<file path="src/rtl/rst_seq_gen_pkg.sv">
// Shared types, defaults and width helper for the staged reset sequencer.
package rst_seq_pkg;

  localparam int DEF_STAGES      = 3;
  localparam int DEF_SYNC_DEPTH  = 2;
  localparam int DEF_HOLD_CYCLES = 16;
  localparam int DEF_GAP_CYCLES  = 4;

  typedef enum logic [1:0] {
    SYNC = 2'd0,
    HOLD = 2'd1,
    REL  = 2'd2,
    RUN  = 2'd3
  } seq_state_e;

  // A count limit of 1 would give a zero-width counter, so keep at least one bit.
  function automatic int cnt_width(input int hold_cycles, input int gap_cycles);
    int m;
    m = (hold_cycles > gap_cycles) ? hold_cycles : gap_cycles;
    return (m <= 1) ? 1 : $clog2(m);
  endfunction

endpackage

</file>
<file path="src/rtl/rst_seq_gen_if.sv">
// Software reset request and staged reset outputs of one clock domain.
interface rst_seq_gen_if #(
  parameter int STAGES = 3
);
  logic              sw_rst_req;
  logic [STAGES-1:0] rst_out_n;
  logic              ready;
  logic              busy;

  modport master (
    input  sw_rst_req,
    output rst_out_n,
    output ready,
    output busy
  );

  modport slave (
    output sw_rst_req,
    input  rst_out_n,
    input  ready,
    input  busy
  );
endinterface

</file>
<file path="src/rtl/rst_seq_gen_sync_cell.sv">
// Async-assert / sync-deassert chain for the board reset release.
module rst_sync_cell #(
  parameter int SYNC_DEPTH = 2
) (
  input  logic clk,
  input  logic R,
  output logic sync_out
);

  logic [SYNC_DEPTH-1:0] chain;

  always_ff @(posedge clk or negedge R) begin
    if (!R) chain <= '0;
    else    chain <= {chain[SYNC_DEPTH-2:0], 1'b1};
  end

  assign sync_out = chain[SYNC_DEPTH-1];

endmodule

</file>
<file path="src/rtl/rst_seq_gen.sv">
// Staged reset sequencer: async assert on R low, hold, then release stages in order.
module rst_seq_gen
  import rst_seq_pkg::*;
#(
  parameter int STAGES      = DEF_STAGES,
  parameter int SYNC_DEPTH  = DEF_SYNC_DEPTH,
  parameter int HOLD_CYCLES = DEF_HOLD_CYCLES,
  parameter int GAP_CYCLES  = DEF_GAP_CYCLES
) (
  input  logic          clk,
  input  logic          R,
  rst_seq_gen_if.master bus
);

  localparam int CW = cnt_width(HOLD_CYCLES, GAP_CYCLES);
  localparam int IW = $clog2(STAGES + 1);

  localparam logic [1:0] ST_SYNC = SYNC;
  localparam logic [1:0] ST_HOLD = HOLD;
  localparam logic [1:0] ST_REL  = REL;
  localparam logic [1:0] ST_RUN  = RUN;

  localparam logic [CW-1:0] HOLD_LAST = CW'(HOLD_CYCLES - 1);
  localparam logic [CW-1:0] GAP_LAST  = CW'(GAP_CYCLES - 1);
  localparam logic [IW-1:0] LAST_IDX  = IW'(STAGES - 1);

  logic              sync_q;
  logic [1:0]        state;
  logic [CW-1:0]     cnt;
  logic [IW-1:0]     idx;
  logic [STAGES-1:0] rst_q;
  logic              ready_q;
  logic              busy_q;

  rst_sync_cell #(.SYNC_DEPTH(SYNC_DEPTH)) u_sync (
    .clk      (clk),
    .R        (R),
    .sync_out (sync_q)
  );

  always_ff @(posedge clk or negedge R) begin
    if (!R) begin
      state   <= ST_SYNC;
      cnt     <= '0;
      idx     <= '0;
      rst_q   <= '0;
      ready_q <= 1'b0;
      busy_q  <= 1'b0;
    end else if (state == ST_SYNC) begin
      if (sync_q) begin
        state  <= ST_HOLD;
        cnt    <= '0;
        busy_q <= 1'b1;
      end
    end else if (bus.sw_rst_req) begin
      // Software request restarts the hold from scratch every cycle it is seen.
      state   <= ST_HOLD;
      cnt     <= '0;
      idx     <= '0;
      rst_q   <= '0;
      ready_q <= 1'b0;
      busy_q  <= 1'b1;
    end else begin
      case (state)
        ST_HOLD: begin
          if (cnt == HOLD_LAST) begin
            rst_q[0] <= 1'b1;
            cnt      <= '0;
            if (STAGES == 1) begin
              state   <= ST_RUN;
              ready_q <= 1'b1;
              busy_q  <= 1'b0;
            end else begin
              state <= ST_REL;
              idx   <= IW'(1);
            end
          end else begin
            cnt <= cnt + 1'b1;
          end
        end
        ST_REL: begin
          if (cnt == GAP_LAST) begin
            rst_q[idx] <= 1'b1;
            cnt        <= '0;
            if (idx == LAST_IDX) begin
              state   <= ST_RUN;
              ready_q <= 1'b1;
              busy_q  <= 1'b0;
            end else begin
              idx <= idx + 1'b1;
            end
          end else begin
            cnt <= cnt + 1'b1;
          end
        end
        default: ;
      endcase
    end
  end

  assign bus.rst_out_n = rst_q;
  assign bus.ready     = ready_q;
  assign bus.busy      = busy_q;

endmodule

</file>
<file path="src/flat_wrapper.sv">
// flat-port wrapper written by rule: the top's interface ports become plain ports
module rst_seq_gen_flat import rst_seq_pkg::*;
#(
  parameter int STAGES      = DEF_STAGES,
  parameter int SYNC_DEPTH  = DEF_SYNC_DEPTH,
  parameter int HOLD_CYCLES = DEF_HOLD_CYCLES,
  parameter int GAP_CYCLES  = DEF_GAP_CYCLES
)
  (clk, R, bus_sw_rst_req, bus_rst_out_n, bus_ready, bus_busy);
  rst_seq_gen_if #(.STAGES(STAGES)) bus_i ();
  input  logic clk;
  input  logic R;
  input wire logic [$bits(bus_i.sw_rst_req)-1:0] bus_sw_rst_req;
  output wire logic [$bits(bus_i.rst_out_n)-1:0] bus_rst_out_n;
  output wire logic [$bits(bus_i.ready)-1:0] bus_ready;
  output wire logic [$bits(bus_i.busy)-1:0] bus_busy;
  assign bus_i.sw_rst_req = bus_sw_rst_req;
  assign bus_rst_out_n = bus_i.rst_out_n;
  assign bus_ready = bus_i.ready;
  assign bus_busy = bus_i.busy;
  rst_seq_gen #(.STAGES(STAGES), .SYNC_DEPTH(SYNC_DEPTH), .HOLD_CYCLES(HOLD_CYCLES), .GAP_CYCLES(GAP_CYCLES)) u_core (.clk(clk), .R(R), .bus(bus_i));
endmodule
</file>
<file path="config.mk">
export PLATFORM = ihp-sg13g2
export DESIGN_NAME = rst_seq_gen_flat
export DESIGN_NICKNAME = d
export VERILOG_FILES = /design/src/rtl/rst_seq_gen_pkg.sv /design/src/rtl/rst_seq_gen_if.sv /design/src/rtl/rst_seq_gen_sync_cell.sv /design/src/rtl/rst_seq_gen.sv /design/src/flat_wrapper.sv
export SDC_FILE = /design/constraint.sdc
export NUM_CORES = 1
export LEC_CHECK = 0
export ABC_AREA = 1
export BUFFER_PORTS_ARGS = -buffer_cell sg13g2_buf_4
export CAP_MARGIN = 20
export CORE_AREA = 25 25 88 91
export CTS_CLUSTER_SIZE = 6
export DETAILED_ROUTE_END_ITERATION = 7
export DIE_AREA = 0 0 113 116
export PLACE_DENSITY_LB_ADDON = 0.12
export REMOVE_ABC_BUFFERS = 1
export SKIP_LAST_GASP = 1
export SLEW_MARGIN = 20
export SYNTH_ARGS = -nofsm -noshare
export SYNTH_HDL_FRONTEND = slang
export SYNTH_SLANG_ARGS = --single-unit
</file>
<file path="constraint.sdc">
create_clock -name clk -period 1.61 [get_ports clk]
set_clock_uncertainty 0.2 [all_clocks]
set_input_delay 0.2415 -clock clk [delete_from_list [all_inputs] [get_ports clk]]
set_output_delay 0.2415 -clock clk [all_outputs]
set_load 0.05 [all_outputs]
</file>
Word level (Yosys, flattened, before mapping)

Cells that the tools add are included.

Memories kept: 0
Bits in writable memories: 0
Bits in registers: 15
Output and inout bits: 5
Bits in read-only memories: 0
Latch bits: 0
Input port bits: 3
Logic and storage cells: 78

Shift-type cells: 0
Order comparisons: 2
$mul: 0
Bitwise operators: 2
Add/sub/neg operators: 2
Reduce and logical (&&, ||, !) cells: 17
Eq/ne operators: 12
Mux-type cells: 35
Divide/modulo/power cells: 0

Operator list:

| operator            | number |
|---|---|
| $mux 2              | 11 |
| $mux 4              | 5 |
| $mux 1              | 12 |
| $ne 4x2->1 const B  | 3 |
| $reduce_and 4->1    | 3 |
| $reduce_bool 3->1   | 4 |
| $reduce_and 5->1    | 2 |
| $pmux 2 s2          | 2 |
| $pmux 4 s2          | 1 |
| $mux 3              | 2 |
| $ne 3x2->1 const B  | 2 |
| $reduce_bool 2->1   | 3 |
| $add 4x1->4 const B | 1 |
| $eq 2x2->1 const B  | 2 |
| $eq 4x2->1 const B  | 1 |
| $eq 4x4->1 const B  | 1 |
| $reduce_bool 4->1   | 1 |
| $lt 2x3->1 const B  | 1 |
| $ne 3x3->1 const B  | 1 |
| $or 3x3->3          | 1 |
| $reduce_and 3->1    | 1 |
| $add 2x1->2 const B | 1 |
| $demux 1 s2         | 1 |
| $eq 2x1->1 const B  | 1 |
| 7 further kinds     | 7 |

Longest topological paths before layout

Gate-level depths: netlist (run 1).

Depth in word-level cells: 8
Depth in mapped cells: 9
Gate-level depth less buffers: 9

Modules after synthesis

From an unflattened synthesis (run 1), not the netlist that was laid out.

Cells, all modules: 95
Area total of the unflattened synthesis: 1393.5 um^2

Modules (own cells, without submodules):

| module        | cells an instance | area each (um^2) | sequential area each (um^2) | times used |
|---|---|---|---|---|
| rst_seq_gen   | 92                | 1288.2           | 636.9                       | 1 |
| rst_sync_cell | 3                 | 105.2            | 98.0                        | 1 |

Least setup slack after synthesis (run 1)

Ideal clock, no wire load.

Path type: input-to-reg
Start point: in bus_sw_rst_req
End point: reg u_core.state[0]
Required time: 1293 ps
Stages on the path: 9
Setup slack: 600 ps
Buffers on the path: 0
Arrival: 693 ps
Cells stage by stage: inv_4 -> nand2_1 -> o21ai_1 -> nand2_1 -> inv_1 -> nor2_1 -> nand2b_1 -> nand2_1 -> nand2_1

Word-level cells in the longest chain between the ends: 2
Elaborated cells between the ends (all ways): 7

Ends and longest elaborated chain:

| item                                                               | line               | text |
|---|---|---|
| start, declared                                                    | flat_wrapper.sv:13 | `input wire logic [$bits(bus_i.sw_rst_req)-1:0] bus_sw_rst_req;` |
| $ne 4x2->1 (no source line), or another cell as far along          | n/a                |  |
| $reduce_and 5->1 (no source line) / $mux 2 (equally long branches) | n/a                |  |
| end signal, assigned                                               | rst_seq_gen.sv:43  | `state <= ST_SYNC;` |
| end signal, assigned                                               | rst_seq_gen.sv:51  | `state <= ST_HOLD;` |
| end signal, assigned                                               | rst_seq_gen.sv:57  | `state <= ST_HOLD;` |
| end, declared                                                      | rst_seq_gen.sv:28  | `logic [1:0] state;` |

Parallel ways exist; a longest one is shown, timed or not.
A chain may end at the register's enable or synchronous reset.

Worst setup path in the final report (run 1)

Start point: reg u_core.state[0]
End point: reg u_core.state[0]

Word-level cells in the longest chain between the ends: 4
Elaborated cells between the ends (all ways): 12

Ends and longest elaborated chain:

| item                                            | line              | text |
|---|---|---|
| $eq 2x2->1 / $eq 2x1->1 (equally long branches) | rst_seq_gen.sv:64 | `case (state)` |
| $pmux 2 s2                                      | rst_seq_gen.sv:64 |  |
| $mux 2                                          | rst_seq_gen.sv:55 | `end else if (bus.sw_rst_req) begin` |
| $mux 2                                          | rst_seq_gen.sv:49 | `end else if (state == ST_SYNC) begin` |

Parallel ways exist; a longest one is shown, timed or not.

==> impl_metrics.toml, run 1 <==
[worst_hold_path]
hp-class = "register to register"

[yosys]
synth_top_area_share_pct = 53.22
yosysSeqAreaShare_pct = 53.22
yosys_register_bits = 15
avgSynthCellArea_um2 = 14.23
synth_area_leaders = "dfrbpq_1 53%, nand2_1 8.4%, inv_1 6.7%, a21oi_1 6.6%, nor2_1 6.3%"
synthCells = 97
synth_area_mm2 = 0.001381
yosysWarnings = 1
synth_top_area_cell = "dfrbpq_1"
synth_cell_types = 18

[drt]
ant_nets = 0
vias_per_cell = 5.423
drt_first_pass_iters = 6
routed_wirelength_um = 2126
vias = 602
initialDrtViolationCount = 39
drc = 0
drt-wirelength-per-cell_um = 19.15

[outcome]
status = "complete, but fails checks"
violations = "hold timing"

[critical_path]
path_max_fanout = 6
critPathTopFamily = "simple AND/OR/NAND/NOR gates"
worstPathRequired_ns = 1.48
crit_path_end_kind = "register"
crit_buf_inv = 2
worstPathCellList = "inv_1, nand2_1, nor2_1, inv_1, a21oi_1, nand2b_1, nand2_1, nand2_1"
slowest_stage = "dfrbpq_1"
slowest_delay_ns = 0.23
start_kind = "register"
path_class = "register to register"
cpMostUsedCell = "nand2_1"
arrival_ns = 1.00

[floorplanning]
coreArea_mm2 = 0.004010
dieArea_mm2 = 0.01311
die_h_um = 116
row_count = 17
nWellTaps = 0
io_pins = 8
initial_utilization_pct = 34.43
die_w_um = 113

[clock_tree]
clk_latency_ns = 0.18
hold_buffers = 0
numClockSinks = 15
cts-root-buf = "buf_2"
clockBufferDepth = 2
cts_tree = "built"
cts_htree_levels = 2
cts_setup_buffers = 0
ctsResizeCount = 0
clkTransAtPathRegs_ns = 0.05
cts_made_buffers = 5

[sta]
tns_ns = 0
rsz0062_at_grt = "false"
max_slew_margin_pct = 91.52
timing.final.hold_violations = 1
finalSetupViolations = 0
finalCritPeriodShare_pct = 70.34
fin_ws_ns = 0.4775
worst_slew_pin_slew_ns = 0.2127
finalCriticalPeriod_ns = 1.133
drv_fanout = 0
max_freq_ghz = 0.8830
fin_hold_ws_ns = -0.0006075
slew_violations = 0

[power]
p_leak_nw = 155.5
power.density_mw_per_mm2 = 784.0
p_total_mw = 1.208
peakVddDrop_mv = 6.510

[grt]
grtUsagemetal4_pct = 0
metal2_usage_pct = 6.681
track_usage_pct = 2.755
antenna_found_initial = 0
grt_overflow = 0
grt_pass1_wl_um = 3866
grt-busiest-layer = "Metal2"
metal3_usage_pct = 4.535
first_global_vias = 676
grt_max_degree = 9

[placed_design]
hpwlAfterDp_um = 1667
gp_congestion = 0.4779
portBuffers = 7
place_ws_ns = 0.4376

[final_layout]
nets = 115
n_antenna_cell = 0
syn_to_final_growth_pct = 11.56
layout-drive-gt1-share_pct = 16.22

[run]
cap_viol_max_count = 0
==> cell families after synthesis <==
| family | share of synthesized area (%) |
|---|---|
| AO/OA/AOI/OAI | 11.04 |
| flip-flops | 53.22 |
| buffers and inverters | 8.016 |
| AND/OR/NAND/NOR | 27.20 |
| other | 0.5256 |
==> report_power, final <==
part | internal (mW) | switching, mW
clock | 0.0631 | 0.0829
combinational | 0.135 | 0.231
sequential | 0.645 | 0.0508
==> routing by layer <==
metal   part of all wire [%]  wire length, µm
Metal2                    54             1145
Metal3                    45              955
Metal4                   1.1               24
Metal5                     0                0
==> worst paths after layout <==
kind | startpoint | to | slack, ns | cells past startpoint
setup / recovery | u_core.state[0]$_DFFE_PN0P_ | u_core.state[0]$_DFFE_PN0P_ | 0.48 | 8
hold / removal | u_core.u_sync.chain[0]$_DFF_PN0_ | u_core.u_sync.chain[1]$_DFF_PN0_ | -0.0006 | 0
setup reg to reg | u_core.state[0]$_DFFE_PN0P_ | u_core.state[0]$_DFFE_PN0P_ | 0.48 | 8
hold reg to reg | u_core.u_sync.chain[0]$_DFF_PN0_ | u_core.u_sync.chain[1]$_DFF_PN0_ | -0.0006 | 0
max in group asynchronous | R | u_core.bus.rst_out_n[2]$_DFFE_PN0P_ | 0.85 | 2
min in group asynchronous | R | u_core.u_sync.chain[0]$_DFF_PN0_ | 0.08 | 1
==> metrics by stage <==
| stage | instance area [µm²] | utilization (%) | hold WS [ns] | std cells |
|---|---|---|---|---|
| 4_1_cts | 1540 | 38.42 | 0.002053 | 111 |
| 3_5_place_dp | 1490 | 37.15 | -0.01551 | 105 |
| 6_report | 1540 | 38.42 | -0.0006075 | 111 |
| 2_1_floorplan | 1381 | - | -0.01642 | 97 |
| 5_1_grt | 1540 | 38.42 | 0.01024 | 111 |
| 3_3_place_gp | 1490 | 37.15 | -0.01509 | 105 |
==> area by class of cell <==
class	count	area [µm²]
clock buffer	5	45.36
clock inverter	1	5.443
fill	278	2469
inverter	19	110.7
multi-input combinational	62	528.0
sequential	15	734.8
tie	1	7.258
timing repair buffer	8	108.9
==> worst register-to-register path: stages, from the launching register on <==
cell	delay [ns]
dfrbpq_1	0.23
inv_1	0.06
nand2_1	0.10
nor2_1	0.10
inv_1	0.06
a21oi_1	0.09
nand2b_1	0.10
nand2_1	0.05
nand2_1	0.04
==> layout by cell type, fill, tap and decap left out <==
cell type and n:
nor2b_1 2, nor2_1 12, nand4_1 2, inv_4 1
nor2_2 2, inv_2 1, a21oi_2 1, nand3_1 6
nand2_2 1, buf_4 7, nand2_1 16, buf_1 1
o21ai_1 4, inv_1 18, buf_2 5, nand2b_1 4
dfrbpq_1 15, a22oi_1 1, nor3_1 1, a21oi_1 10
tiehi 1
==> cells in the mapped netlist <==
master,n
a21oi_1,10
nand2b_1,4
nor2_1,12
inv_2,1
inv_1,17
nand2_1,16
a21oi_2,1
nand4_1,2
nor2b_1,2
nor3_1,1
nand2_2,1
dfrbpq_1,15
nor2_2,2
a22oi_1,1
inv_4,1
tiehi,1
o21ai_1,4
nand3_1,6
==> sequential cells by signal (all words and copies together) (netlist names) <==
signal                cells
u_core.u_sync.chain       2
u_core.state              2
u_core.cnt                4
u_core.bus.ready          1
u_core.bus.busy           1
u_core.bus.rst_out_n      3
u_core.idx                2
Note: power is estimated with default switching activity, not from simulation.
==> run 2: changes to the inputs <==
--- a/config.mk
+++ b/config.mk
@@ -5,7 +5,7 @@
 export SDC_FILE = /design/constraint.sdc
 export NUM_CORES = 1
 export LEC_CHECK = 0
-export ABC_AREA = 1
+export ABC_AREA = 0
 export BUFFER_PORTS_ARGS = -buffer_cell sg13g2_buf_4
 export CAP_MARGIN = 20
 export CORE_AREA = 25 25 88 91
==> constraint.sdc (replaced) <==
create_clock -name clk -period 1.2 [get_ports clk]
set_clock_uncertainty 0.2 [all_clocks]
set_input_delay 0.18 -clock clk [delete_from_list [all_inputs] [get_ports clk]]
set_output_delay 0.18 -clock clk [all_outputs]
set_load 0.05 [all_outputs]
==> impl_metrics.toml, run 2 <==
[outcome]
status = "complete, but fails checks"
violations = "hold timing"

[drt]
vias = 799
initialDrtViolationCount = 99
drc = 0
drt_first_pass_iters = 4
routed_wirelength_um = 2864
ant_nets = 0
drt-wirelength-per-cell_um = 23.28
vias_per_cell = 6.496

[yosys]
synthCells = 103
yosys_register_bits = 15
synth_common_cells = "15 x dfrbpq_1, 10 x o21ai_1, 9 x nor2_1"
synth_top_area_cell = "dfrbpq_1"
synth_area_mm2 = 0.001591
avgSynthCellArea_um2 = 15.45
synth_top_area_share_pct = 46.19
yosysWarnings = 1
synth_cell_types = 25
synth.most_common_cell = "dfrbpq_1"
ys_dominant_reg_cell = "dfrbpq_1"
synth_area_leaders = "dfrbpq_1 46%, o21ai_1 5.7%, a22oi_1 5.5%, a21o_1 4.8%, nor2_1 4.1%"
yosysSeqAreaShare_pct = 46.19

[critical_path]
start_kind = "register"
timing.rr.start = "u_core.state[0]$_DFFE_PN0P_"
crit_path_end_kind = "register"
path_max_fanout = 8
arrival_ns = 0.99
regToRegSetupSlack_ns = 0.07
path_class = "register to register"
worstPathRequired_ns = 1.06
r2r_cells = 5
reg2reg_to = "u_core.bus.busy$_DFFE_PN0P_"

[grt]
grt_pass1_wl_um = 4687
grt_max_degree = 9
first_global_vias = 790
grt_overflow = 0
track_usage_pct = 3.311
antenna_found_initial = 0

[floorplanning]
die_w_um = 113
initial_utilization_pct = 39.68
dieArea_mm2 = 0.01311
io_pins = 8
row_count = 17
nWellTaps = 0
coreArea_mm2 = 0.004010
die_h_um = 116

[final_layout]
layout_common_cells = "11 x dfrbpq_1, 10 x o21ai_1, 9 x nor2_1"
regMostFlops = "u_core.cnt"
fill_cells = 261
n_antenna_cell = 0
largest_register_ffs = 4
nets = 127
syn_to_final_growth_pct = 12.31
layout_commonest_cell = "dfrbpq_1"
layout-drive-gt1-share_pct = 17.07

[sta]
slew_violations = 0
tns_ns = 0
rsz0062_at_grt = "true"
timing.final.hold_violations = 1
max_slew_margin_pct = 90.97
worst_slew_pin_slew_ns = 0.2265
finalCritPeriodShare_pct = 94.57
finalCriticalPeriod_ns = 1.135
drv_fanout = 0
finalSetupViolations = 0
max_freq_ghz = 0.8812
fin_hold_ws_ns = -0.001134
fin_ws_ns = 0.06515

[clock_tree]
cts_htree_levels = 2
numClockSinks = 15
cts-root-buf = "buf_2"
cts_made_buffers = 5
clkTransAtPathRegs_ns = 0.05
cts_tree = "built"
cts_setup_buffers = 0
clockBufferDepth = 2
clk_latency_ns = 0.18

[power]
power.density_mw_per_mm2 = 570.2
p_leak_nw = 144.9
comb_power_share_pct = 9.5
p_int_mw = 0.8351
p_total_mw = 1.019
pwr-share-clk_pct = 18.9
peakVddDrop_mv = 5.319
swShare_pct = 18.04
p_sw_mw = 0.1838
seqPwrFrac_pct = 71.6

[worst_hold_path]
hp-class = "register to register"
whs_path_depth = 0
hp-start = "u_core.u_sync.chain[0]$_DFF_PN0_"
holdPathEnd = "u_core.u_sync.chain[1]$_DFF_PN0_"

[placed_design]
portBuffers = 7
place_ws_ns = 0.06949
gp_congestion = 0.4575
hpwlAfterDp_um = 2168

[run]
cap_viol_max_count = 0
==> run 2: cell types whose count changed in the layout (fill, tap and decap cells not counted), moves of 4 or more <==
cell / change
a21o_1: +6
buf_1: +6
o21ai_1: +6
nand3_1: -4
a22oi_1: +7
nand2_1: -9
dfrbpq_2: +4
dfrbpq_1: -4
nor4_1: +4
inv_1: -11
==> run 2: critical path, stage by stage (launching register included) <==
cell,delay [ns]
dfrbpq_1,0.28
buf_2,0.17
buf_1,0.13
a21o_1,0.12
a21oi_1,0.03
a22oi_1,0.08
==> run 2: power by group through the flow <==
stage | logic, mW | clock network, mW | registers [mW]
after detailed placement | 0.0913 | 0 | 0.732
after floorplan | 0.0434 | 0 | 0.737
final | 0.0969 | 0.193 | 0.729
after global placement | 0.0932 | 0 | 0.731
after CTS | 0.0941 | 0.203 | 0.723
after global routing | 0.107 | 0.237 | 0.730
==> run 2: metrics by stage <==
stage / cells / utilization, % / hold WS, ns / area, µm²
floorplan: 98 / - / -0.01642 / 1513
global placement: 115 / 42.22 / -0.01467 / 1693
detailed placement: 115 / 42.22 / -0.01578 / 1693
CTS: 122 / 43.89 / 0.001821 / 1760
global route: 123 / 44.57 / 0.01006 / 1787
finish: 123 / 44.57 / -0.001134 / 1787
==> run 2: cell families (layout without fill, tap and decap cells) <==
family	count (synthesis)	count (layout)	share of synthesized area, %
compound gates	31	31	19.94
buf+inv	11	31	6.957
flops	15	15	46.19
mux	2	2	2.281
other cells	1	1	0.4562
simple gates	43	43	24.18
==> run 2: repair_timing <==
item                       in CTS  in global routing
hold endpoints to repair        2                  7
hold buffers                    1                  1
resized for setup               0                  5
setup endpoints to repair       0                  7
==> run 2: cell type report <==
class                           count  area [µm²]  area share (%)
Tie cell                            1       7.258          0.4061
Clock buffer                        5       45.36           2.538
Sequential cell                    15       742.1           41.52
Timing Repair Buffer               19       212.3           11.88
Inverter                            6       32.66           1.827
Multi-Input combinational cell     76       742.1           41.52
Clock inverter                      1       5.443          0.3046
==> run 2: how the worst max path moves through the flow <==
| stage | from | endpoint |
|---|---|---|
| final | u_core.state[0]$_DFFE_PN0P_ | u_core.bus.busy$_DFFE_PN0P_ |
| after global routing | u_core.cnt[1]$_DFFE_PN0P_ | u_core.idx[0]$_DFFE_PN0P_ |
| after CTS | u_core.cnt[0]$_DFFE_PN0P_ | u_core.idx[0]$_DFFE_PN0P_ |
| after detailed placement | u_core.cnt[0]$_DFFE_PN0P_ | u_core.idx[0]$_DFFE_PN0P_ |
| after global placement | u_core.cnt[1]$_DFFE_PN0P_ | u_core.idx[0]$_DFFE_PN0P_ |
| after floorplan | u_core.state[0]$_DFFE_PN0P_ | u_core.cnt[3]$_DFFE_PN0P_ |
==> run 2: metal layers <==
metal | wire length [µm] | GRT usage [%] | vias to the layer above
Metal5 | 0 | 0 | -
Metal4 | 56 | 0.03516 | 0
Metal3 | 1291 | 5.459 | 13
Metal2 | 1516 | 7.982 | 371
Metal1 | - | - | 415
==> run 3: changes to the inputs <==
--- a/config.mk
+++ b/config.mk
@@ -9,10 +9,12 @@
 export BUFFER_PORTS_ARGS = -buffer_cell sg13g2_buf_4
 export CAP_MARGIN = 20
 export CORE_AREA = 25 25 88 91
+export CTS_BUF_LIST = sg13g2_buf_16
 export CTS_CLUSTER_SIZE = 6
 export DETAILED_ROUTE_END_ITERATION = 7
 export DIE_AREA = 0 0 113 116
 export PLACE_DENSITY_LB_ADDON = 0.12
+export RECOVER_POWER = 100
 export REMOVE_ABC_BUFFERS = 1
 export SKIP_LAST_GASP = 1
 export SLEW_MARGIN = 20
==> impl_metrics.toml, run 3 (same netlist as run 2, synthesis figures left out) <==
[drt]
drc = 0
ant_nets = 0
wl_metal4_um = 60
dr_wl_metal3_um = 1287
initialDrtViolationCount = 85
drt_first_pass_iters = 4
drt-wirelength-per-cell_um = 23.07
vias_per_cell = 6.395
routed_wirelength_um = 2861
vias = 793
drt-metal2-wl_um = 1513

[placed_design]
hpwlAfterDp_um = 2168
dpl.cell_count = 115
place_ws_ns = 0.06949
portBuffers = 7
gp_congestion = 0.4575

[sta]
slew_violations = 0
finalCritPeriodShare_pct = 92.74
drv_fanout = 0
finalCriticalPeriod_ns = 1.113
rsz0062_at_grt = "false"
worst_slew_pin_slew_ns = 0.2327
max_slew_margin_pct = 90.72
finalSetupViolations = 0
fin_ws_ns = 0.08714
max_freq_ghz = 0.8986
timing.final.hold_violations = 0
tns_ns = 0

[critical_path]
path_max_fanout = 5
slowest_stage = "dfrbpq_1"
slowest_delay_ns = 0.22
path_class = "register to register"
reg2reg_to = "u_core.idx[0]$_DFFE_PN0P_"
r2r_cells = 4
timing.rr.start = "u_core.cnt[2]$_DFFE_PN0P_"
worstPathCellList = "buf_1, nor4_1, o21ai_1, mux2_1"
start_kind = "register"
regToRegSetupSlack_ns = 0.09
arrival_ns = 0.92
worstPathRequired_ns = 1.01
crit_path_end_kind = "register"

[clock_tree]
clk_latency_ns = 0.13
cts_tree = "built"
cts_htree_levels = 2
numClockSinks = 15
cts_made_buffers = 5
cts-root-buf = "buf_16"
clkTransAtPathRegs_ns = 0.02
clockBufferDepth = 2

[power]
seqPwrFrac_pct = 45.4
p_int_mw = 1.354
comb_power_share_pct = 5.7
peakVddDrop_mv = 5.159
p_leak_nw = 140.8
power.density_mw_per_mm2 = 837.5
p_sw_mw = 0.2535
pwr-share-clk_pct = 48.9
swShare_pct = 15.77

[final_layout]
layout_commonest_cell = "buf_1"
utilization_pct = 47.87
regMostFlops = "u_core.cnt"
layout-drive-gt1-share_pct = 10.48
largest_register_ffs = 4
layout_common_cells = "16 x buf_1, 12 x dfrbpq_1, 10 x o21ai_1"
syn_to_final_growth_pct = 20.64
fin_cells = 124
fill_cells = 251
nets = 128
n_antenna_cell = 0

[floorplanning]
nWellTaps = 0
row_count = 17
initial_utilization_pct = 39.68
dieArea_mm2 = 0.01311
coreArea_mm2 = 0.004010
die_h_um = 116
die_w_um = 113
io_pins = 8

[grt]
grt_pass1_wl_um = 4644
first_global_vias = 782
track_usage_pct = 3.303
grt_overflow = 0
antenna_found_initial = 0
grt_max_degree = 9

[worst_hold_path]
whs_path_depth = 2
hp-start = "bus_sw_rst_req"
hp-class = "input port to register"
holdPathEnd = "u_core.state[1]$_DFFE_PN0P_"

[run]
cap_viol_max_count = 0

[outcome]
status = "finished, final reports clean"
==> run 3: changes by cell type in the layout (fill, tap and decap cells not counted), sizes merged <==
cell | before | now
dlygate4sd3 | 2 | 1
buf | 22 | 24
==> run 3: worst max-delay path by stage <==
| stage | start | end | slack, ns | cells past startpoint |
|---|---|---|---|---|
| floorplan | u_core.state[0]$_DFFE_PN0P_ | u_core.cnt[3]$_DFFE_PN0P_ | 0.09 | 4 |
| global placement | u_core.cnt[1]$_DFFE_PN0P_ | u_core.idx[0]$_DFFE_PN0P_ | 0.08 | 4 |
| detailed placement | u_core.cnt[0]$_DFFE_PN0P_ | u_core.idx[0]$_DFFE_PN0P_ | 0.07 | 4 |
| CTS | u_core.state[0]$_DFFE_PN0P_ | u_core.cnt[3]$_DFFE_PN0P_ | 0.06 | 4 |
| global route | u_core.cnt[2]$_DFFE_PN0P_ | u_core.idx[0]$_DFFE_PN0P_ | 0.003 | 4 |
| finish | u_core.cnt[2]$_DFFE_PN0P_ | u_core.idx[0]$_DFFE_PN0P_ | 0.09 | 4 |
==> run 3: power by group through the flow <==
stage | sequential [mW] | clock, mW | combinational [mW]
detailed placement | 0.732 | 0 | 0.0913
global placement | 0.731 | 0 | 0.0932
finish | 0.730 | 0.786 | 0.0913
global route | 0.734 | 0.832 | 0.101
CTS | 0.728 | 0.797 | 0.0938
floorplan | 0.737 | 0 | 0.0434
==> run 3: routing by layer <==
| layer | part of all wire (%) | GRT usage [%] |
|---|---|---|
| Metal2 | 53 | 7.982 |
| Metal3 | 45 | 5.431 |
| Metal4 | 2.1 | 0.03516 |
| Metal5 | 0 | 0 |
==> run 3: timing repair <==
action,CTS,global route
endpoints found under the hold margin,1,0
hold buffers,1,0
setup buffers,0,2
endpoints found under the setup margin,0,6
resized for setup,0,4
==> run 3: final cells by class <==
| type | instances | area (µm²) | area share, % |
|---|---|---|---|
| multi-input combinational | 76 | 742.1 | 38.66 |
| sequential | 15 | 740.3 | 38.56 |
| clock buffer | 5 | 226.8 | 11.81 |
| timing repair buffer | 20 | 165.1 | 8.601 |
| inverter | 6 | 32.66 | 1.701 |
| tie | 1 | 7.258 | 0.3781 |
| clock inverter | 1 | 5.443 | 0.2836 |
==> run 3: per-stage QoR <==
| stage | power (mW) | hold slack [ns] | instance area (µm²) |
|---|---|---|---|
| after global routing | 1.667 | 0.02703 | 1920 |
| after CTS | 1.619 | 0.01558 | 1941 |
| after floorplan | 0.7807 | -0.01642 | 1513 |
| final | 1.608 | 0.02517 | 1920 |
| after detailed placement | 0.8232 | -0.01578 | 1693 |
| after global placement | 0.8242 | -0.01467 | 1693 |
==> run 3: critical path: cells and delay by family (launching register included) <==
family,cells,cell delay (ns)
mux,1,0.20
flops,1,0.22
compound gates,1,0.19
buf+inv,1,0.12
simple gates,1,0.06
